**config.mk**
```make
export PLATFORM = ihp-sg13g2
export DESIGN_NAME = uart_tx_sequencer
export DESIGN_NICKNAME = d
export VERILOG_FILES = /design/src/rtl/uart_tx_sequencer.sv
export SDC_FILE = /design/constraint.sdc
export NUM_CORES = 1
export LEC_CHECK = 0
export ABC_AREA = 1
export BUFFER_PORTS_ARGS = -buffer_cell sg13g2_buf_2
export CAP_MARGIN = 20
export CORE_UTILIZATION = 40
export DETAILED_ROUTE_END_ITERATION = 10
export GPL_TIMING_DRIVEN = 0
export HOLD_SLACK_MARGIN = 0.05
export PLACE_DENSITY = 0.65
export SLEW_MARGIN = 30
export SYNTH_ARGS = -nofsm -noshare
export SYNTH_HDL_FRONTEND = slang
export SYNTH_SLANG_ARGS = --single-unit
```
**constraint.sdc**
```tcl
create_clock -name clk -period 1.1 [get_ports clk]
set_input_delay 0.11 -clock clk [delete_from_list [all_inputs] [get_ports clk]]
set_output_delay 0.11 -clock clk [all_outputs]
set_load 0.005 [all_outputs]
```
**src/rtl/uart_tx_sequencer.sv**
```systemverilog
// uart_tx_sequencer
// Drains a FRAME_BYTES-deep transmit buffer once it reports full. Each byte goes out
// on tx as 8N1, LSB first. After each stop bit, buf_rd pulses once. After the last
// byte the block waits for buf_full to drop before it re-arms.
//
// Ports:
//   clk         system clock, rising edge
//   rst_n       asynchronous active-low reset
//   buf_full    buffer holds a complete frame
//   buf_data    buffer data at its current read pointer (combinational)
//   buf_rd      one-cycle read strobe, advances the buffer read pointer
//   tx          serial output, idles high
//   busy        high whenever the sequencer is not idle
//   frame_done  one-cycle pulse in the cycle after the last byte's strobe
module uart_tx_sequencer #(
    parameter int unsigned CLKS_PER_BIT = 434,
    parameter int unsigned FRAME_BYTES  = 4
) (
    input  logic       clk,
    input  logic       rst_n,
    input  logic       buf_full,
    input  logic [7:0] buf_data,
    output logic       buf_rd,
    output logic       tx,
    output logic       busy,
    output logic       frame_done
);

    localparam int unsigned BaudW = (CLKS_PER_BIT > 2) ? $clog2(CLKS_PER_BIT) : 1;
    localparam int unsigned ByteW = (FRAME_BYTES > 1) ? $clog2(FRAME_BYTES) : 1;
    localparam logic [BaudW-1:0] BaudLast = BaudW'(CLKS_PER_BIT - 1);
    localparam logic [ByteW-1:0] ByteLast = ByteW'(FRAME_BYTES - 1);

    typedef enum logic [2:0] {
        StIdle,
        StLoad,
        StStart,
        StData,
        StStop,
        StAck,
        StWaitClr
    } state_e;

    state_e           state_q, state_d;
    logic [BaudW-1:0] baud_q, baud_d;
    logic [2:0]       bit_q, bit_d;
    logic [ByteW-1:0] byte_q, byte_d;
    logic [7:0]       shift_q, shift_d;
    logic             tx_q, tx_d;
    logic             buf_rd_q, buf_rd_d;
    logic             busy_q, busy_d;
    logic             frame_done_q, frame_done_d;
    logic             baud_end;

    assign baud_end = (baud_q == BaudLast);

    always_comb begin
        state_d      = state_q;
        baud_d       = baud_q;
        bit_d        = bit_q;
        byte_d       = byte_q;
        shift_d      = shift_q;
        frame_done_d = 1'b0;

        unique case (state_q)
            StIdle: begin
                if (buf_full) state_d = StLoad;
            end
            StLoad: begin
                // The read pointer moved on the previous edge, so buf_data is settled here.
                shift_d = buf_data;
                baud_d  = '0;
                state_d = StStart;
            end
            StStart: begin
                if (baud_end) begin
                    baud_d  = '0;
                    bit_d   = 3'd0;
                    state_d = StData;
                end else begin
                    baud_d = baud_q + 1'b1;
                end
            end
            StData: begin
                if (baud_end) begin
                    baud_d  = '0;
                    shift_d = {1'b0, shift_q[7:1]};
                    bit_d   = bit_q + 3'd1;  // wraps 7 -> 0 on the way out
                    if (bit_q == 3'd7) state_d = StStop;
                end else begin
                    baud_d = baud_q + 1'b1;
                end
            end
            StStop: begin
                if (baud_end) begin
                    baud_d  = '0;
                    state_d = StAck;
                end else begin
                    baud_d = baud_q + 1'b1;
                end
            end
            StAck: begin
                if (byte_q == ByteLast) begin
                    byte_d       = '0;
                    frame_done_d = 1'b1;
                    state_d      = StWaitClr;
                end else begin
                    byte_d  = byte_q + 1'b1;
                    state_d = StLoad;
                end
            end
            StWaitClr: begin
                // Hold off until full clears so a stale frame is never re-sent.
                if (!buf_full) state_d = StIdle;
            end
            default: state_d = StIdle;
        endcase

        // Outputs are registered from the next state, so they line up with state_q.
        unique case (state_d)
            StStart: tx_d = 1'b0;
            StData:  tx_d = shift_d[0];
            default: tx_d = 1'b1;
        endcase
        buf_rd_d = (state_d == StAck);
        busy_d   = (state_d != StIdle);
    end

    always_ff @(posedge clk or negedge rst_n) begin
        if (!rst_n) begin
            state_q      <= StIdle;
            baud_q       <= '0;
            bit_q        <= '0;
            byte_q       <= '0;
            shift_q      <= '0;
            tx_q         <= 1'b1;
            buf_rd_q     <= 1'b0;
            busy_q       <= 1'b0;
            frame_done_q <= 1'b0;
        end else begin
            state_q      <= state_d;
            baud_q       <= baud_d;
            bit_q        <= bit_d;
            byte_q       <= byte_d;
            shift_q      <= shift_d;
            tx_q         <= tx_d;
            buf_rd_q     <= buf_rd_d;
            busy_q       <= busy_d;
            frame_done_q <= frame_done_d;
        end
    end

    assign tx         = tx_q;
    assign buf_rd     = buf_rd_q;
    assign busy       = busy_q;
    assign frame_done = frame_done_q;

endmodule

```
Word-level counts from Yosys, hierarchy flattened:

Cells that the tools add are included.

* flip-flop bits (word level): 29
* input port bits: 11
* output and inout bits: 4
* logic and storage cells: 54

* $add $sub $neg: 3
* eq/ne operators: 14
* muxes and demuxes: 19
* reductions and logical operators: 8

Operator list (number)
* 3-bit two-way mux: 9
* 3-bit one-hot mux with 7 select lines: 1
* 9-bit one-hot mux with 2 select lines: 1
* 8-bit one-hot mux with 2 select lines: 1
* 3-bit == test, second input constant: 5
* 3-bit by 2-bit == test with 1-bit output, second input constant: 4
* 9-bit by 1-bit adder with 9-bit output, second input constant: 1
* 9-bit == test, second input constant: 1
* 9-bit two-way mux: 1
* 8-bit two-way mux: 1
* 3-bit one-hot mux with 2 select lines: 1
* 2-bit nonzero test: 3
* 2-bit inequality test, second input constant: 2
* 3-bit by 1-bit adder with 3-bit output, second input constant: 1
* 3-bit by 1-bit == test with 1-bit output, second input constant: 1
* 3-bit zero test: 1
* 3-bit AND reduction: 1
* 3-bit nonzero test: 1
* 3-bit OR reduction: 1
* 2-bit by 1-bit adder with 2-bit output, second input constant: 1
* 2-bit == test, second input constant: 1
* 1-bit two-way mux: 2
* 2-bit two-way mux: 1
* 1-bit one-hot mux with 2 select lines: 1
* 2-bit AND reduction: 1

Longest topological paths before layout:

Gate-level depths: netlist of run 1.

* word-level depth: 6
* depth in mapped cells: 11
* depth with buffers taken out: 11

Least setup slack after synthesis of run 1:

Ideal clock, no wire load.

* path kind: register -> register
* start point: register baud_q[4]
* end point: register tx_q, in the netlist tx
* library setup time: 0.121 ns
* arrival: 0.845 ns
* required time: 0.979 ns
* path slack: 0.134 ns
* cell stages (with the launch flop): 11
* buffers on the path: 1
* period minus slack after synthesis: 0.966 ns
* path through: dfrbpq_1 -> nand2_2 -> nor2_2 -> nand3_1 -> buf_4 -> nor2_2 -> inv_2 -> nor2_2 -> nor2b_2 -> nand2_2 -> a21oi_2

* cells in the longest elaborated chain, start to end: 5
* elaborated cells on any way between the ends: 10
* those cells by class: eq/ne (3); mux (7)

RTL lines
* start, declared: RTL line 45 `logic [BaudW-1:0] baud_q, baud_d;`
* start signal, assigned: RTL line 142 `baud_q <= baud_d;`
* 9-bit == test *: RTL line 55 `assign baud_end = (baud_q == BaudLast);`
* 3-bit two-way mux, on equally long branches: RTL line 95, 76, 85
* 3-bit one-hot mux with 7 select lines: RTL line 65 `unique case (state_q)`
* 3-bit by 2-bit == test with 1-bit output: RTL line 120 `unique case (state_d)`
* 1-bit one-hot mux with 2 select lines *: RTL line 120
* end signal, assigned: RTL line 146 `tx_q <= tx_d;`
* end, declared: RTL line 49 `logic tx_q, tx_d;`

Mark *: on every way between the ends. The rest lies on a longest branch, timed or not. The select of a mux whose other input is x is not followed.
A chain may end at the register's enable or synchronous reset.

Final worst setup path of run 1:

* start point: register baud_q[6]
* end point: register bit_q[2]

* cells in the longest elaborated chain, start to end: 3
* elaborated cells on any way between the ends: 4
* those cells by class: eq/ne (3); reduce/logical (1)

RTL lines
* 9-bit == test *: RTL line 55
* 2-bit inequality test (no source line)
* 3-bit AND reduction (no source line) *
* end signal, assigned: RTL line 143 `bit_q <= bit_d;`
* end, declared: RTL line 46 `logic [2:0] bit_q, bit_d;`

Mark *: on every way between the ends. The rest lies on a longest branch, timed or not.

==> results of run 1 <==
## power groups by stage
stage	Clock (uW)	Combinational [uW]	Sequential [uW]
after floorplan	0	0.388	1370
after global placement	0	24.7	1370
after detailed placement	0	30.9	1370
after CTS	578	30.9	1350
after global routing	635	33.1	1350
final	558	29.9	1360
## per-stage QoR
| step | instances | setup TNS [ns] | hold slack [ns] |
|---|---|---|---|
| floorplan | 160 | 0 | 0.207 |
| global placement | 174 | 0 | 0.281 |
| detailed placement | 181 | -1.38 | 0.288 |
| CTS | 196 | 0 | 0.0761 |
| global route | 210 | -0.140 | 0.0693 |
| finish | 210 | 0 | 0.0788 |
## worst min-delay path, cell delays in order
cell	delay, ns
buf_2	0.06
inv_1	0.03
o21ai_1	0.06
## kinds of logic after synthesis
| logic type | after synthesis |
|---|---|
| AOI/OAI and AO/OA | 23 |
| xor gates and xnor gates | 5 |
| DFF | 29 |
| buffers and inverters | 23 |
| and+or+nand+nor | 80 |
## registers in the layout, summed over array words and instances (netlist names)
| register | flops |
|---|---|
| buf_rd | 1 |
| bit_q | 3 |
| byte_q | 2 |
| shift_q | 8 |
| baud_q | 9 |
| frame_done | 1 |
| tx | 1 |
| busy | 1 |
| state_q | 3 |
## cell usage after synthesis, types with 5 or more instances
library cell,count
nor3_1,7
nand2_1,24
nor2b_1,5
nand2_2,6
nor2_1,17
dfrbpq_1,29
a21oi_1,10
a22oi_1,6
nand3_1,6
inv_1,18
nor2_2,7
## layout make-up
cell class | instances | area, um^2 | share of cell area
Clock buffer | 9 | 131 | 0.0416
Buffer | 1 | 14.5 | 0.00462
Clock inverter | 3 | 16.3 | 0.00520
Timing Repair Buffer | 38 | 377 | 0.120
Inverter | 22 | 127 | 0.0404
Multi-Input combinational cell | 108 | 1040 | 0.330
Sequential cell | 29 | 1440 | 0.458
## final timing paths
check	startpoint	slack, ns	endpoint
worst min-delay path	buf_data[7]	0.08	shift_q[7]$_DFFE_PN0P_
worst max register to register	baud_q[6]$_DFFE_PN0P_	0.03	bit_q[2]$_DFFE_PN0P_
worst max-delay path	baud_q[6]$_DFFE_PN0P_	0.03	bit_q[2]$_DFFE_PN0P_
worst min register to register	shift_q[3]$_DFFE_PN0P_	0.30	shift_q[3]$_DFFE_PN0P_
max in group asynchronous	rst_n	0.29	shift_q[5]$_DFFE_PN0P_
min in group asynchronous	rst_n	0.24	baud_q[8]$_DFFE_PN0P_
## timing repair
| item | in CTS | in global routing |
|---|---|---|
| gates resized for setup | 6 | 18 |
| pin swaps | 1 | 11 |
| setup buffers | 3 | 14 |
| endpoints found under the setup margin | 21 | 20 |
## layer usage
| metal | wire (um) | track usage |
|---|---|---|
| Metal2 | 2530 | 0.126 |
| Metal3 | 1820 | 0.0697 |
| Metal4 | 60 | 0 |
| Metal5 | 0 | 0 |
==> key figures, run 1 <==
Status
  • Outcome: complete, no violations

Power and ir drop
  • Seq pwr share: 0.697
  • Clock network fraction of total power: 0.287
  • Int Power: about 1700 uW
  • Sw frac: 0.139
  • Comb pwr share: 0.015
  • Lkg Pwr: slightly below 0.2 uW
  • PD cells: a little over 600 nW/um^2
  • Tot Pwr: slightly below 2000 uW
  • Net Switching: 270 uW
  • Max VDD drop: ~4.4 mV

Floorplan
  • Core area: approximately 6000 um^2
  • Die Span Y: 115 um
  • Die Footprint: 13300 um^2
  • # Taps: 0
  • I/O Pins: 15
  • Starting density of the core: 0.427
  • Placement row count: 20
  • Die Wd: between 100 and 150 um

Placement
  • Buffers on Ports: 14
  • DP HPWL: roughly 3100 um
  • Setup slack at placement: -0.198 ns
  • Cell Area, Placed: 2750 um^2
  • GP Congestion: approximately 0.47

Critical path
  • CP cell instances: inv_2 -> nand2_2 -> nor2_2 -> nand3_1 -> buf_4 -> buf_16 -> nor2_1 -> a21oi_1 -> a21oi_1
  • Critical Path Max Stage Delay: around 0.18 ns
  • Slowest cell on the critical path: dfrbpq_1
  • Crit path max-delay family: simple AND/OR/NAND/NOR gates
  • Arrival time at the worst endpoint: 1.16 ns
  • Cell count along the critical path: 9
  • Most frequent CP cell: a21oi_1
  • WP buf/inv: 3
  • Crit path max fanout: 8
  • Critical path data required time: ~1.2 ns
  • Crit path kind: reg -> reg
  • CP startpoint kind: flop
  • CP Capture Type: flop
  • R2R cell count: 9

Cells and area
  • Area grow syn2layout: 22.1%
  • Commonest non-fill, non-tap cells in the layout: nand2_1 (22), inv_1 (21), dfrbpq_1 (20), buf_1 (18), buf_2 (17)
  • Post-route cell area: 3140 um^2
  • Commonest non-fill, non-tap cell in the layout: nand2_1
  • # fillers: ~360
  • Antenna cells: 0
  • Final Core Density: 0.521
  • Share of post-route cells with drive strength above 1: 0.329
  • Final #Nets: 220

Clocking
  • CTS tree: done
  • Max clock buf depth: 2
  • # hold bufs at CTS: 0
  • TritonCTS Sinks: 29
  • CTS buffer count: 9
  • Reg clk slew, reported paths: around 0.040 ns
  • Clock Tree Root: buf_4
  • H-tree Lvls: 3
  • Worst skew pair latency: between 0.2 and 0.25 ns

Global routing
  • Gr ovfl total: 0
  • Largest net degree at the start of global routing: 9
  • Initial antenna violation count: 0
  • GRT Overall Usage: 0.0471
  • First-pass GRT wire length: about 7000 um
  • Vias in the first global route: around 1200

Timing
  • Tmin final: approximately 1.1 ns
  • Worst Skew: around 0.005 ns
  • RSZ-0062 raised after global routing: true
  • Max-fanout violation count: 0
  • Final setup slack of the worst path: about 0.034 ns
  • Setup-failing EPs final: 0
  • Max-slew headroom: 0.904
  • Final Slew Violations: 0
  • Slew @ Worst Pin: between 0.2 and 0.25 ns
  • Final Hold Vio Count: 0
  • Fmax: about 940 MHz
  • Final worst-path cycle share: 0.969

Yosys
  • Synth top area cells: dfrbpq_1 (55%), nand2_1 (6.8%), nor2_1 (4.8%), inv_1 (3.8%), a21oi_1 (3.5%)
  • Register area share after synthesis: 0.552
  • Area fraction in compound gates after synthesis: 0.0916
  • Post-synthesis simple-gate area fraction: 0.273
  • Synth top area share: 0.552
  • Post-synthesis mux area share: 0
  • Mapped Area: 2570 um^2
  • Avg Cell Area, Syn: approximately 16 um^2
  • Largest family of logic cells by synthesized area: simple AND/OR/NAND/NOR gates
  • Xor/xnor cell area share of the yosys netlist: 0.0282
  • Syn nets: 171
  • Ys flop type: dfrbpq_1
  • #FFs+latches synth: 29
  • Synth Instances: 160
  • Yosys warning count: 1
  • Synth area leader: dfrbpq_1
  • Netlist cell types: 21

Routing
  • Residual DRC count: 0
  • Antenna-violating nets left: 0
  • Post-Route WL: about 4400 um
  • Via count: 1192
  • Wire length per cell: roughly 21 um
  • Vias per inst: 5.68
  • Pre-Repair DR Iteration Count: 4
  • Iter 0 DRT Violations: 73

Hold path
  • WHS Path Cells: 3
  • Hold crit path type: in -> reg

Job
  • Max-Cap Viols: 0
No activity file was read; power rests on OpenSTA's default activity.
==> run 2, diff against run 1 <==
--- a/config.mk
+++ b/config.mk
@@ -5,14 +5,13 @@
 export SDC_FILE = /design/constraint.sdc
 export NUM_CORES = 1
 export LEC_CHECK = 0
-export ABC_AREA = 1
 export BUFFER_PORTS_ARGS = -buffer_cell sg13g2_buf_2
 export CAP_MARGIN = 20
 export CORE_UTILIZATION = 40
 export DETAILED_ROUTE_END_ITERATION = 10
 export GPL_TIMING_DRIVEN = 0
 export HOLD_SLACK_MARGIN = 0.05
-export PLACE_DENSITY = 0.65
+export PLACE_DENSITY = 0.64
 export SLEW_MARGIN = 30
 export SYNTH_ARGS = -nofsm -noshare
 export SYNTH_HDL_FRONTEND = slang
==> run 2 against run 1 <==
  * Routed wire length is 22% higher
  * Synthesized area is 15% higher
  * Design area is 17% higher
  * Worst setup slack worse by 0.030 ns
  * Global-route usage is 0.76 points higher
  * Combinational power is 12% higher
  * Power hardly changed
  * Non-clock buffer count is 20 higher
  * Clock power hardly changed
  * Worst hold slack better by 0.011 ns
  * Flip-flop and latch count stayed put
  * Maximum frequency is 2.7% lower
  * Critical endpoint is now baud_q[8]$_DFFE_PN0P_
==> key figures, run 2 <==
Critical path
  • Crit path kind: reg -> reg
  • Critical path data required time: 1.20 ns (about the same)
  • Reg2reg setup slack: 0.004 ns (-0.03 ns)
  • Slowest cell on the critical path: and4_2
  • Arrival time at the worst endpoint: 1.20 ns (+0.04 ns)
  • CP startpoint kind: flop
  • WP buf/inv: 1 (-2)
  • CP cell instances: buf_2 -> and3_2 -> and4_2 -> nand4_1 -> xnor2_1 -> nor2_1
  • Crit path max fanout: 5 (-3)
  • FF-to-FF Start: baud_q[0]$_DFFE_PN0P_
  • Critical Path Max Stage Delay: 0.22 ns (+0.04 ns)
  • R2R cell count: 6 (-3)
  • Crit path max-delay family: simple AND/OR/NAND/NOR gates
  • FF-to-FF End: baud_q[8]$_DFFE_PN0P_
  • CP Capture Type: flop

Timing
  • Setup-failing EPs final: 0 (unchanged)
  • Tmin final: 1.10 ns (+0.0300 ns)
  • Fmax: 912 MHz (-2.7%)
  • Worst Skew: 0.00516 ns (+0.000306 ns)
  • Final worst-path cycle share: 0.997 (+0.0272)
  • Slew @ Worst Pin: 0.262 ns (+0.0209 ns)
  • RSZ-0062 raised after global routing: true
  • Max-fanout violation count: 0 (unchanged)
  • Setup tns final: 0 ns (unchanged)
  • Fin Hold WS: 0.0900 ns (+0.0112 ns)
  • Final Hold Vio Count: 0 (unchanged)
  • Final Slew Violations: 0 (unchanged)
  • Max-slew headroom: 0.896 (-0.00832)

Cells and area
  • Final #Nets: 261 (+19%)
  • Largest register FFs: 9 (unchanged)
  • Antenna cells: 0 (unchanged)
  • Area grow syn2layout: 23.8%
  • Reg with most FFs: baud_q
  • Share of post-route cells with drive strength above 1: 0.235 (-0.0935)
  • Commonest non-fill, non-tap cell in the layout: buf_1
  • Regs by FF count: baud_q: 9 flops, shift_q: 8 flops
  • Commonest non-fill, non-tap cells in the layout: buf_1 (29), nand3_1 (24), dfrbpq_1 (23), buf_2 (20), o21ai_1 (19)
  • # fillers: 413 (+16%)

Routing
  • Iter 0 DRT Violations: 75 (+2.7%)
  • Vias per inst: 6.04 (+6.4%)
  • Via count: 1516 (+27%)
  • Wire length per cell: 21.4 um (+1.8%)
  • Post-Route WL: 5370 um (+22%)
  • Antenna-violating nets left: 0 (unchanged)
  • Pre-Repair DR Iteration Count: 4 (unchanged)
  • Residual DRC count: 0 (unchanged)

Floorplan
  • I/O Pins: 15 (unchanged)
  • # Taps: 0 (unchanged)
  • Die Span Y: 121 um (+5.1%)
  • Die Footprint: 14700 um^2 (+10%)
  • Placement row count: 22 (+10%)
  • Core area: 7110 um^2 (+18%)
  • Die Wd: 121 um (+5.1%)
  • Starting density of the core: 0.417 (-0.00985)

Hold path
  • Hold_sp: buf_data[6]
  • Hold worst-path end: shift_q[6]$_DFFE_PN0P_
  • WHS Path Cells: 3 (unchanged)
  • Hold crit path type: in -> reg

Clocking
  • Clock Tree Root: buf_4
  • Max clock buf depth: 2 (unchanged)
  • Reg clk slew, reported paths: 0.04 ns (about the same)
  • TritonCTS Sinks: 29 (unchanged)
  • CTS tree: done
  • H-tree Lvls: 3 (unchanged)
  • CTS buffer count: 9 (unchanged)
  • Worst skew pair latency: 0.22 ns (about the same)

Yosys
  • Count leader, synth: dfrbpq_1
  • Synth Instances: 188 (+18%)
  • Ys flop type: dfrbpq_1
  • Synth top area share: 0.479 (-0.0730)
  • Mapped Area: 2960 um^2 (+15%)
  • Register area share after synthesis: 0.479 (-0.0730)
  • Netlist cell types: 31 (+48%)
  • #FFs+latches synth: 29 (unchanged)
  • Syn nets: 199 (+16%)
  • Avg Cell Area, Syn: 15.8 um^2 (-1.9%)
  • Synth top area cells: dfrbpq_1 (48%), nand3_1 (7.3%), o21ai_1 (5.8%), a22oi_1 (4.0%), nand2_1 (3.9%)
  • Yosys warning count: 1 (unchanged)
  • Synth area leader: dfrbpq_1
  • Synth cell count leaders: dfrbpq_1 (29), nand3_1 (24), o21ai_1 (19), nand2_1 (16), nor2_1 (13)

Power and ir drop
  • Max VDD drop: 4.19 mV (-3.8%)
  • Lkg Pwr: 0.237 uW (+20%)
  • PD cells: 530 nW/um^2 (-14%)

Global routing
  • Initial antenna violation count: 0 (unchanged)
  • Gr ovfl total: 0 (unchanged)
  • First-pass GRT wire length: 8750 um (+25%)
  • GRT Overall Usage: 0.0548 (+0.00763)
  • Largest net degree at the start of global routing: 9 (unchanged)
  • Vias in the first global route: 1519 (+32%)

Placement
  • GP Congestion: 0.436 (-7.1%)
  • DP HPWL: 3840 um (+24%)
  • Buffers on Ports: 14 (unchanged)

Status
  • Outcome: complete, no violations

Job
  • Max-Cap Viols: 0 (unchanged)
-- run 2: cell count changes after synthesis, sizes merged, moves of 9 or more --
cell,delta
and2,+10
inv,-11
nand2,-14
nor3,-10
nand3,+18
a21oi,-9
o21ai,+15
-- run 2: worst reg2reg max path, stage delays in order, from the launching register on --
cell and delay, ns:
dfrbpq_2 0.20, buf_2 0.09, and3_2 0.16, and4_2 0.22, nand4_1 0.13, xnor2_1 0.13, nor2_1 0.06
-- run 2: per-layer routing --
layer | wire (um) | GRT usage
Metal5 | 0 | 0
Metal4 | 55 | 0
Metal3 | 2310 | 0.0871
Metal2 | 3000 | 0.138
-- run 2: how the worst max path moves through the flow --
stage                                startpoint  slack [ns]                     to  depth (start not counted)
after floorplan           baud_q[0]$_DFFE_PN0P_        0.02   bit_q[2]$_DFFE_PN0P_                          6
after global placement    baud_q[0]$_DFFE_PN0P_       -0.10   bit_q[2]$_DFFE_PN0P_                          6
after detailed placement  baud_q[0]$_DFFE_PN0P_       -0.28   bit_q[2]$_DFFE_PN0P_                          7
after CTS                 baud_q[0]$_DFFE_PN0P_       0.004   bit_q[2]$_DFFE_PN0P_                          8
after global routing       state_q[0]$_DFF_PN0_       -0.07  baud_q[7]$_DFFE_PN0P_                          6
final                     baud_q[0]$_DFFE_PN0P_       0.004  baud_q[8]$_DFFE_PN0P_                          6
-- run 2: kinds of logic (layout without fill, tap and decap cells) --
logic type | Yosys count | in the layout | synth area share
muxes | 1 | 1 | 0.00612
DFF | 29 | 29 | 0.479
xor gates and xnor gates | 10 | 10 | 0.0490
buffers and inverters | 19 | 82 | 0.0514
and+or+nand+nor | 87 | 87 | 0.267
AOI/OAI and AO/OA | 42 | 42 | 0.147
-- run 2: where the power goes --
group,total [uW],switching (uW),internal (uW)
registers,1360,0,1360
logic,33.5,19.4,14.1
clock network,557,250,306
total,1950,270,1680
-- run 2: what timing repair did --
| item | in CTS | in global routing |
|---|---|---|
| endpoints found under the hold margin | 1 | 0 |
| pin swaps | 13 | 14 |
| setup endpoints to repair | 21 | 15 |
| setup buffers | 19 | 7 |
| gates resized for setup | 25 | 8 |
| hold buffers | 1 | 0 |
-- run 2: per-stage QoR --
step	instances	setup slack (ns)	cell area, um^2	utilization	power (uW)
floorplan	188	0.0232	2960	-	1370
global placement	202	-0.103	3090	0.435	1390
detailed placement	215	-0.278	3190	0.448	1400
CTS	247	0.00405	3620	0.509	1960
global route	251	-0.0674	3670	0.517	2020
finish	251	0.00373	3670	0.517	1950
-- run 2: final cells by class --
class                   count  area (um^2)  area share
flip-flops and latches     29         1430       0.390
multi-input cells         140         1420       0.386
repair buffers             53          544       0.148
clock buffers               9          131      0.0356
plain buffers               6         70.8      0.0193
inverters                  11         59.9      0.0163
clock inverters             3         16.3     0.00445
